This run uses the IHP SG13G2 PDK with a modified .lib file. The gates' delay, capacitance and power values were changed, so the results differ from those of the original IHP SG13G2. The other PDK files (.lef, .gds, wire RC) are unchanged.

### src/rtl/model_pkg.sv
// Shared constants and helpers for the Gray-to-binary converter.
// Holds the default width and a width-generic Gray-to-binary function.
package model_pkg;

  localparam int DEFAULT_WIDTH = 8;

  // A zero-extended Gray word converts correctly through the full
  // 32-bit prefix XOR, so callers pass 32'(gray) and truncate back.
  function automatic logic [31:0] g2b(input logic [31:0] g);
    logic [31:0] b;
    b[31] = g[31];
    for (int i = 30; i >= 0; i--) begin
      b[i] = b[i+1] ^ g[i];
    end
    return b;
  endfunction

endpackage

### src/rtl/model_g2b_core.sv
// Combinational Gray-to-binary conversion core.
// Ports: gray_i (Gray word), bin_o (binary equivalent, zero latency).
module model_g2b_core
  import model_pkg::*;
#(
  parameter int WIDTH = DEFAULT_WIDTH
) (
  input  logic [WIDTH-1:0] gray_i,
  output logic [WIDTH-1:0] bin_o
);

  assign bin_o = WIDTH'(g2b(32'(gray_i)));

endmodule

### src/rtl/model.sv
// Gray-to-binary converter with registered result and step checking.
// Ports: clk, rst_n (async, active-low), gray, in_valid -> bin (comb),
//   bin_q, out_valid, step_up, step_dn, step_err (registered).
// MODEL_STEP_CHECK_EN enables the step flags; otherwise they are tied 0.
module model
  import model_pkg::*;
#(
  parameter int WIDTH = DEFAULT_WIDTH
) (
  input  logic             clk,
  input  logic             rst_n,
  input  logic [WIDTH-1:0] gray,
  input  logic             in_valid,
  output logic [WIDTH-1:0] bin,
  output logic [WIDTH-1:0] bin_q,
  output logic             out_valid,
  output logic             step_up,
  output logic             step_dn,
  output logic             step_err
);

  logic [WIDTH-1:0] hold_q;
  logic             vld_q;

  model_g2b_core #(
    .WIDTH (WIDTH)
  ) u_core (
    .gray_i (gray),
    .bin_o  (bin)
  );

  always_ff @(posedge clk or negedge rst_n) begin
    if (!rst_n) begin
      hold_q <= '0;
      vld_q  <= 1'b0;
    end else begin
      vld_q <= in_valid;
      if (in_valid) hold_q <= bin;
    end
  end

  assign bin_q     = hold_q;
  assign out_valid = vld_q;

`ifdef MODEL_STEP_CHECK_EN
  logic [WIDTH-1:0] prev_q;
  logic [WIDTH-1:0] prev_bin;
  logic [WIDTH-1:0] diff;
  logic             seen_q;
  logic             multi;
  logic             up_d, dn_d, err_d;
  logic             up_q, dn_q, err_q;

  assign prev_bin = WIDTH'(g2b(32'(prev_q)));
  assign diff     = gray ^ prev_q;
  // More than one bit set: clearing the lowest set bit leaves residue.
  assign multi    = |(diff & (diff - WIDTH'(1)));

  assign err_d = seen_q & multi;
  assign up_d  = seen_q & ~multi & (bin == prev_bin + WIDTH'(1));
  assign dn_d  = seen_q & ~multi & (bin == prev_bin - WIDTH'(1));

  always_ff @(posedge clk or negedge rst_n) begin
    if (!rst_n) begin
      prev_q <= '0;
      seen_q <= 1'b0;
      up_q   <= 1'b0;
      dn_q   <= 1'b0;
      err_q  <= 1'b0;
    end else if (in_valid) begin
      prev_q <= gray;
      seen_q <= 1'b1;
      up_q   <= up_d;
      dn_q   <= dn_d;
      err_q  <= err_d;
    end else begin
      up_q  <= 1'b0;
      dn_q  <= 1'b0;
      err_q <= 1'b0;
    end
  end

  assign step_up  = up_q;
  assign step_dn  = dn_q;
  assign step_err = err_q;
`else
  assign step_up  = 1'b0;
  assign step_dn  = 1'b0;
  assign step_err = 1'b0;
`endif

endmodule

### config.mk
export PLATFORM = ihp-sg13g2
export DESIGN_NAME = model
export DESIGN_NICKNAME = d
export VERILOG_FILES = /design/src/rtl/model_pkg.sv /design/src/rtl/model_g2b_core.sv /design/src/rtl/model.sv
export SDC_FILE = /design/constraint.sdc
export NUM_CORES = 1
export LEC_CHECK = 0
export BUFFER_PORTS_ARGS = -buffer_cell sg13g2_buf_4
export CAP_MARGIN = 20
export CORE_AREA = 18 18 81 84
export CTS_BUF_LIST = sg13g2_buf_8
export CTS_CLUSTER_SIZE = 6
export DETAILED_ROUTE_END_ITERATION = 10
export DIE_AREA = 0 0 99 102
export GPL_TIMING_DRIVEN = 0
export HOLD_SLACK_MARGIN = 0.12
export LIB_FILES = /design/modified/sg13g2_stdcell_typ_1p20V_25C.lib
export REMOVE_ABC_BUFFERS = 1
export SYNTH_ARGS = -nofsm -noshare
export SYNTH_HDL_FRONTEND = slang
export SYNTH_HIERARCHICAL = 1
export SYNTH_SLANG_ARGS = --single-unit
### constraint.sdc
create_clock -name clk -period 0.85 [get_ports clk]
set_input_delay 0.17 -clock clk [delete_from_list [all_inputs] [get_ports clk]]
set_output_delay 0.17 -clock clk [all_outputs]
set_load 0.01 [all_outputs]
### ihp-sg13g2_excerpts/config.mk
# Excerpt of ihp-sg13g2/config.mk
# The design's config.mk overrides what is set with ?=.
export DONT_USE_CELLS += \
sg13g2_lgcp_1 \
sg13g2_sighold \
sg13g2_slgcp_1 \
sg13g2_dfrbp_2
export IO_PLACER_V ?= Metal2
export IO_PLACER_H ?= Metal3
export CORE_MARGIN ?= 17.5
export PLACE_DENSITY ?= 0.65
export MIN_ROUTING_LAYER    ?= Metal2
export MAX_ROUTING_LAYER    ?= Metal5
### ihp-sg13g2_excerpts/tech.lef
# Excerpt of ihp-sg13g2/lef/sg13g2_tech.lef
LAYER Metal1
  TYPE ROUTING ;
  DIRECTION HORIZONTAL ;
  PITCH 0.42 ;
  WIDTH 0.16 ;
END Metal1
LAYER Metal2
  TYPE ROUTING ;
  DIRECTION VERTICAL ;
  PITCH 0.48 ;
  WIDTH 0.20 ;
END Metal2
LAYER Metal3
  TYPE ROUTING ;
  DIRECTION HORIZONTAL ;
  PITCH 0.42 ;
  WIDTH 0.20 ;
END Metal3
LAYER Metal4
  TYPE ROUTING ;
  DIRECTION VERTICAL ;
  PITCH 0.48 ;
  WIDTH 0.20 ;
END Metal4
LAYER Metal5
  TYPE ROUTING ;
  DIRECTION HORIZONTAL ;
  PITCH 0.42 ;
  WIDTH 0.20 ;
END Metal5
# Excerpt of ihp-sg13g2/lef/sg13g2_stdcell.lef
SITE CoreSite
  CLASS CORE ;
  SIZE 0.48 BY 3.78 ;
END CoreSite
### ihp-sg13g2_excerpts/setRC.tcl
# Excerpt of ihp-sg13g2/setRC.tcl
# Resistance in kohm and capacitance in pF, per um of wire. Final timing uses extracted values instead.
set_layer_rc -layer Metal2 -resistance 2.53519E-03 -capacitance 1.69121E-04
set_layer_rc -layer Metal3 -resistance 1.54329E-03 -capacitance 1.82832E-04
set_layer_rc -layer Metal4 -resistance 6.31424E-04 -capacitance 1.66454E-04
set_layer_rc -layer Metal5 -resistance 6.84051E-04 -capacitance 8.57431E-05
set_wire_rc -signal -resistance 2.07259E-03 -capacitance 1.73072E-04
set_wire_rc -clock -resistance 2.48603E-03 -capacitance 1.44812E-04
### ihp-sg13g2_excerpts/modified/cells.lib
/* modified .lib (not the original values) */
/* Excerpt of the modified library that the flow read. It holds, for a selection of cell families,
   the type with the most instances after synthesis. It also covers part of the worst setup path
   after synthesis. Some of that path's arcs have their delay table, with only the index points near
   the path's slews and loads. Of an arc's conditions, only those that set its delay on the path are
   kept. The other tables are samples, cut to their first index points. Other cells, attributes and
   tables are omitted. */
/* /design/modified/sg13g2_stdcell_typ_1p20V_25C.lib (modified) */
library (sg13g2_stdcell_typ_1p20V_25C) {
  delay_model : table_lookup;
  capacitive_load_unit (1,pf);
  leakage_power_unit : "1pW";
  time_unit : "1ns";
  voltage_unit : "1V";
  input_threshold_pct_fall : 50;
  input_threshold_pct_rise : 50;
  nom_voltage : 1.2;
  output_threshold_pct_fall : 50;
  output_threshold_pct_rise : 50;
  slew_lower_threshold_pct_fall : 20;
  slew_lower_threshold_pct_rise : 20;
  slew_upper_threshold_pct_fall : 80;
  slew_upper_threshold_pct_rise : 80;
  power_lut_template (POWER_7x7ds1) {
    variable_1 : input_transition_time;
    variable_2 : total_output_net_capacitance;
  }
  lu_table_template (TIMING_DELAY_7x7ds1) {
    variable_1 : input_net_transition;
    variable_2 : total_output_net_capacitance;
  }
  power_lut_template (passive_POWER_7x1ds1) {
    variable_1 : input_transition_time;
  }
  cell (sg13g2_buf_1) {
    area : 7.2576;
    cell_leakage_power : 94.8726;
    pin (X) {
      direction : "output";
      function : "A";
      max_capacitance : 0.3;
      timing () {
        related_pin : "A";
        timing_sense : positive_unate;
        timing_type : combinational;
        cell_rise (TIMING_DELAY_7x7ds1) {
          index_1 ("0.0186, 0.0966, 0.174");
          index_2 ("0.001, 0.0234, 0.039");
          values ( \
            "0.052683, 0.122234, 0.168424", \
            "0.0879528, 0.158182, 0.204448", \
            "0.110015, 0.181026, 0.227204" \
          );
        }
      }
    }
    pin (A) {
      direction : "input";
      capacitance : 0.00224076;
    }
  }
  cell (sg13g2_dfrbpq_1) {
    area : 48.9888;
    cell_leakage_power : 755.564;
    pin (Q) {
      direction : "output";
      function : "IQ";
      max_capacitance : 0.3;
      timing () {
        related_pin : "CLK";
        timing_sense : non_unate;
        timing_type : rising_edge;
        cell_rise (TIMING_DELAY_7x7ds1) {
          index_1 ("0.0186, 0.0966");
          index_2 ("0.001, 0.0234, 0.039");
          values ( \
            "0.12036, 0.170598, 0.203951", \
            "0.14929, 0.199971, 0.233413" \
          );
        }
      }
    }
    pin (CLK) {
      direction : "input";
      capacitance : 0.00274198;
      internal_power () {
        rise_power (passive_POWER_7x1ds1) {
          index_1 ("0.0186, 0.0966");
          values ( \
            "0.0159074, 0.0153511" \
          );
        }
      }
    }
    pin (D) {
      direction : "input";
      capacitance : 0.00140542;
    }
    pin (RESET_B) {
      direction : "input";
      capacitance : 0.00503579;
    }
    ff (IQ,IQN) {
      clear : "RESET_B'";
      clocked_on : "CLK";
      next_state : "D";
    }
  }
  cell (sg13g2_inv_1) {
    area : 5.4432;
    cell_leakage_power : 85.6844;
    pin (Y) {
      direction : "output";
      function : "!(A)";
      max_capacitance : 0.3;
      timing () {
        related_pin : "A";
        timing_sense : negative_unate;
        timing_type : combinational;
        cell_rise (TIMING_DELAY_7x7ds1) {
          index_1 ("0.0186, 0.0966");
          index_2 ("0.001, 0.0234");
          values ( \
            "0.0195365, 0.0806521", \
            "0.0378417, 0.12101" \
          );
        }
      }
    }
    pin (A) {
      direction : "input";
      capacitance : 0.00306817;
    }
  }
  cell (sg13g2_mux2_1) {
    area : 18.144;
    cell_leakage_power : 293.143;
    pin (X) {
      direction : "output";
      function : "(!S*A0)+(S*A1)";
      max_capacitance : 0.3;
      timing () {
        related_pin : "A1";
        timing_sense : positive_unate;
        timing_type : combinational;
        cell_rise (TIMING_DELAY_7x7ds1) {
          index_1 ("0.0966, 0.174, 0.3294");
          index_2 ("0.001, 0.0234");
          values ( \
            "0.0940544, 0.159914", \
            "0.113468, 0.181551", \
            "0.14093, 0.213786" \
          );
        }
      }
      internal_power () {
        related_pin : "S";
        rise_power (POWER_7x7ds1) {
          index_1 ("0.0186, 0.0966, 0.174");
          index_2 ("0.001, 0.0234, 0.039");
          values ( \
            "0.0148859, 0.0155101, 0.0155552", \
            "0.0147361, 0.0153286, 0.0154244", \
            "0.0146849, 0.0151614, 0.0152624" \
          );
        }
      }
    }
    pin (A0) {
      direction : "input";
      capacitance : 0.0035591;
    }
    pin (A1) {
      direction : "input";
      capacitance : 0.0036923;
    }
    pin (S) {
      direction : "input";
      capacitance : 0.0064644;
    }
  }
  cell (sg13g2_tielo) {
    area : 7.2576;
    cell_leakage_power : 64.2113;
    pin (L_LO) {
      direction : "output";
      function : "0";
    }
  }
  cell (sg13g2_xnor2_1) {
    area : 14.5152;
    cell_leakage_power : 210.348;
    pin (Y) {
      direction : "output";
      function : "!(A^B)";
      max_capacitance : 0.3;
      timing () {
        related_pin : "A";
        timing_sense : non_unate;
        timing_type : combinational;
        cell_rise (TIMING_DELAY_7x7ds1) {
          index_1 ("0.0186, 0.0966, 0.174");
          index_2 ("0.001, 0.0234, 0.039");
          values ( \
            "0.0500444, 0.171502, 0.254239", \
            "0.0753828, 0.201096, 0.284169", \
            "0.0911234, 0.226658, 0.310448" \
          );
        }
      }
      internal_power () {
        related_pin : "B";
        rise_power (POWER_7x7ds1) {
          index_1 ("0.0186, 0.0966");
          index_2 ("0.001, 0.0234, 0.039");
          values ( \
            "0.00930695, 0.00926827, 0.00905712", \
            "0.00891244, 0.00909689, 0.00905207" \
          );
        }
      }
    }
    pin (A) {
      direction : "input";
      capacitance : 0.0053407;
    }
    pin (B) {
      direction : "input";
      capacitance : 0.00483389;
    }
  }
  cell (sg13g2_xor2_1) {
    area : 14.5152;
    pin (X) {
      direction : "output";
      function : "(A^B)";
      max_capacitance : 0.3;
      timing () {
        related_pin : "A";
        timing_sense : positive_unate;
        timing_type : combinational;
        when : "!B";
        cell_rise (TIMING_DELAY_7x7ds1) {
          index_1 ("0.174, 0.3294, 0.6408");
          index_2 ("0.001, 0.0234, 0.039");
          values ( \
            "0.122923, 0.244818, 0.328076", \
            "0.156707, 0.277933, 0.360976", \
            "0.204992, 0.327793, 0.410637" \
          );
        }
      }
    }
    pin (A) {
      direction : "input";
      capacitance : 0.00545801;
    }
    pin (B) {
      direction : "input";
      capacitance : 0.00487883;
    }
  }
}
(results with the modified .lib)
# Word-level counts from Yosys, hierarchy flattened
# Index checks and enable logic that the tools add are counted.
# totals
ram_bits	0
mem_bits_ro	0
latchBits	0
register_bits	9
out_inout_bits	20
input_bits	11
word_cells	9
memories	0
# classes
shifts	0
bitwise_logic	7
add_sub_neg	0
n_eq_ne	0
mul	0
reduce_logical	0
magnitude_cmp	0
n_mux	0
n_div	0
# ops
op	count
bitwise XOR 1 bit	7

# Depth between registers and ports, before layout
# depth
ltp_word	7
depth_mapped	4
mapped_depth_nobuf	4

# Hierarchy
# Netlist, hierarchy kept.
# by_module_without_submodules
mod	area_per_inst_um2	cells_each	instances	seq_area_each_um2
model	660.4	22	1	440.9
model_g2b_core	192.3	15	1	0.0

# Worst setup path after synthesis
# No wires, ideal clock.
# synth_timing
path_type	in2reg
start	input gray[7]
end	register hold_q[2], in the netlist bin_q[2]
required_ns	0.759
cell_stages	4
arrival_time_ns	0.803
n_path_buf	0
setup_ns	0.091
path_slack_ns	-0.044
path_cell_list	xnor2_1 -> xnor2_1 -> xor2_1 -> mux2_1
# synth_between
elab_chain_cells	5
# synth_rtl
item	line	text
from (decl)	model.sv:12	input logic [WIDTH-1:0] gray,
bitwise XOR 1 bit (5 in a row)	model_pkg.sv:13	b[i] = b[i+1] ^ g[i];
named net bin[2]	model.sv:14	output logic [WIDTH-1:0] bin,
to (signal assigned)	model.sv:38	if (in_valid) hold_q <= bin;
to (decl)	model.sv:22	logic [WIDTH-1:0] hold_q;
# The timed path passes the listed nets, and every way through them passes these cells.
# A chain may end at the register's enable or synchronous reset.

# Worst setup path in the final report
# layout_timing
start	input gray[6]
end	output bin[2]
# layout_between
elab_chain_cells	5
# layout_rtl
item	line
bitwise XOR 1 bit (5 in a row)	model_pkg.sv:13
to (decl)	model.sv:14
# No other way between the ends.

# Cells and area after synthesis, for the excerpt's cell types
# synth_cells_by_type
cell_type	count	total_area_um2
xnor2_1	10	145.2
dfrbpq_1	9	440.9
mux2_1	8	145.2
buf_1	4	29.0
xor2_1	2	29.0
inv_1	2	10.9
tielo	1	7.3
other types (1)	1	45.4
total	37	852.8

# Worst setup path after synthesis, arc by arc
# No wires, ideal clock.
# synth_launch
path_type	in2reg
port_arrival_ns	0.1700
# synth_arcs
cell_type	arc	edges	input_transition_ns	load_pF	cell_delay_ns	t_out_ns
xnor2_1	A to Y	fall to rise	0.0000	0.0134	0.1104	0.2804
xnor2_1	A to Y	rise to rise	0.1267	0.0242	0.2156	0.4960
xor2_1	A to X	rise to rise	0.2112	0.0138	0.2003	0.6962
mux2_1	A1 to X	rise to rise	0.1421	0.0014	0.1066	0.8029
# synth_path_end
arrival_time_ns	0.8029
required_ns	0.7590
path_slack_ns	-0.0439

(results with the modified .lib)
==> flow_summary.yaml <==
pwr:
  p_sw_w: 0.000336
  p_leak_nw: 193
  vdd_drop_max_v: 0.00771
  clock_power_share: 0.217
  power_switching_share: 0.154
  p_seq_frac: 0.482
  power_density_of_the_placed_cells_nw_per_um2: 1530
  p_comb_frac: 0.302
  internal_power_consumption_w: 0.00185
placement:
  io_buffers: 27
  gp_routability_congestion: 0.473
  post-place-cells: 63
  hpwl_um: 1590
  pre_cts_slack_ps: -317
floorplan:
  die_width_um: 99
  fp.coreArea_um2: 4010
  initial_cell_density_of_the_core: 0.213
  dieArea_um2: 10100
  io-pin-count: 31
  die_height_um: 102
  n_tap_cell: 0
  placement_rows: 17
sta:
  hold_violations: 0
  max_freq_mhz: 1020
  final_period_util: 1.15
  maxSlewViolCount: 0
  setup_viol: 5
  timing.max_slew.rel_slack: 0.893
  rsz_0062_raised_after_global_routing: "true"
  clock_skew_ps: 0
  timing.final.crit_period_ps: 981
  timing_worst_slew_pin_value_ps: 268
  fanout_violations: 0
  setup_ws_ps: -131
critical_path:
  critPathMostFrequentCell: "xnor2_1"
  critical_path.top_delay_family: "XOR/XNOR gates"
  worst_ep_required_time_ps: 680
  worst_path_largest_cell_delay_ps: 130
  worstPathMaxFanout: 5
  critPathKind: "primary input to output port"
  setup.worst_path.start_class: "primary input"
  timing.critical_path.buf_inv: 3
  cp_slowest_cell: "buf_2"
  crit_chain: "buf_16 > xnor2_1 > xnor2_1 > buf_2 > xor2_1 > buf_4"
  critical_path_arrival_ps: 810
  timing.critical_path.to_type: "output port"
yosys:
  ys.warnings.count: 4
  synth.avg_cell_area_um2: 23.0
  synth_sequential_area_ratio: 0.517
  syn-cell-area_um2: 853
  syn_inst: 37
  synth.distinct_cells: 8
  flops_latches_synth: 9
drt:
  metal3_wirelength_um: 679
  routed-via-count: 350
  wl_metal4_um: 16
  wirelength_um: 2000
  detailedRoute.firstIterationViolations: 35
  post_drt_wl_per_cell_um: 26.7
  detailedRoute.firstPassIterationCount: 2
  drt.antenna.violating_nets: 0
  wirelength_metal2_um: 1300
  detail_route.vias_per_cell: 4.67
  remaining_drc_errors: 0
grt:
  grt.total_usage: 0.0293
  initial_antenna_violation_count: 0
  pin_count_of_the_biggest_net_entering_global_routing: 9
  grt_pass1_wl_um: 2920
  grt-ovfl-total: 0
  via_count_of_the_first_global_routing_pass: 383
clock_network:
  cts.htree.levels: 1
  post_cts_hold_buffer_count: 0
  cts.clk_slew.worst_paths_ps: 20
  clock_tree.buffer_depth: 2
  clk_latency_ps: 130
  cts_tree: "built"
  cts_num_sinks: 9
  cts_buf_count: 3
  cts_root_buffer: "buf_8"
outcome:
  failed_checks: "setup timing"
  status: "finished, violations left"
final_layout:
  antenna_cells_inserted: 0
  final_common_cell: "buf_4"
  finalCoreUtilization: 0.355
  layout-area-overhead-vs-synth_pct: 66.8
  top_library_cells_by_usage_in_the_layout_fill_and_taps_aside: "23 x buf_4, 10 x xnor2_1, 9 x dfrbpq_1"
  fillCellCount: 255
  post_layout_nonfiller_instances: 75
  final_net_count: 87
  fraction_of_layout_instances_using_a_drive_strength_above_1: 0.467
run:
  max_cap_viol_count: 0
hold_path:
  worst_hold_path_type: "primary input to asynchronous set/reset pin"
-- kinds of logic (layout without fill, tap and decap cells) --
logic type	after synthesis	in the layout	synth area share
other	1	3	0.00851
multiplexers	8	8	0.170
flip-flops	9	9	0.517
buffers and inverters	7	43	0.100
XOR/XNOR	12	12	0.204
-- what timing repair did --
action | in CTS | in global routing
gates resized for setup | 4 | 6
hold endpoints to repair | 0 | 0
setup endpoints to repair | 9 | 10
setup buffers | 7 | 5
pin swaps | 4 | 2
-- cell type report --
type	instances	area, um2	area share
Timing Repair Buffer	37	550	0.386
Sequential cell	9	441	0.310
Multi-Input combinational cell	20	319	0.224
Clock buffer	3	70.8	0.0497
Tie cell	3	21.8	0.0153
Inverter	2	14.5	0.0102
Clock inverter	1	5.44	0.00383
-- synth_stat cells --
cell type | instances | area, um2
xnor2_1 | 10 | 145
tielo | 1 | 7.26
xor2_1 | 2 | 29.0
buf_16 | 1 | 45.4
dfrbpq_1 | 9 | 441
buf_1 | 4 | 29.0
inv_1 | 2 | 10.9
mux2_1 | 8 | 145
-- power by group through the flow --
stage          Clock [W]  Combinational, W  Sequential, W
6_report        0.000473          0.000658        0.00105
2_1_floorplan          0          0.000192        0.00107
4_1_cts         0.000482          0.000642        0.00105
5_1_grt         0.000494          0.000703        0.00107
3_3_place_gp           0          0.000578        0.00106
3_5_place_dp           0          0.000584        0.00106
-- state kept, by name, summed over array words and instances (netlist names) --
signal     count
out_valid      1
bin_q          8
-- per-stage QoR --
step	instance area (um2)	hold slack (ps)	setup TNS (ps)	power, W
global placement	1180	251	-2110	0.00164
CTS	1360	194	-674	0.00218
detailed placement	1200	252	-2230	0.00164
floorplan	793	195	-127	0.00126
global route	1420	193	-1060	0.00226
finish	1420	196	-573	0.00218
-- metal layers --
metal / track usage / share of wire / up-vias
Metal4: 0 / 0.0080 / 0
Metal2: 0.0893 / 0.65 / 150
Metal5: 0 / 0 / -
Metal3: 0.0338 / 0.34 / 4
Metal1: - / - / 196
-- path summary, 6_finish.rpt --
check / start / endpoint / slack, ps / cells after the start
max in group asynchronous: rst_n / bin_q[6] / 380 / 2
max reg2reg: bin_q[7] / bin_q[7] / 520 / 1
min reg2reg: bin_q[1] / bin_q[1] / 260 / 1
min in group clk: gray[7] / bin_q[7] / 220 / 2
max: gray[6] / bin[2] / -130 / 6
min: rst_n / out_valid / 200 / 1
(Power assumes the default switching activity.)
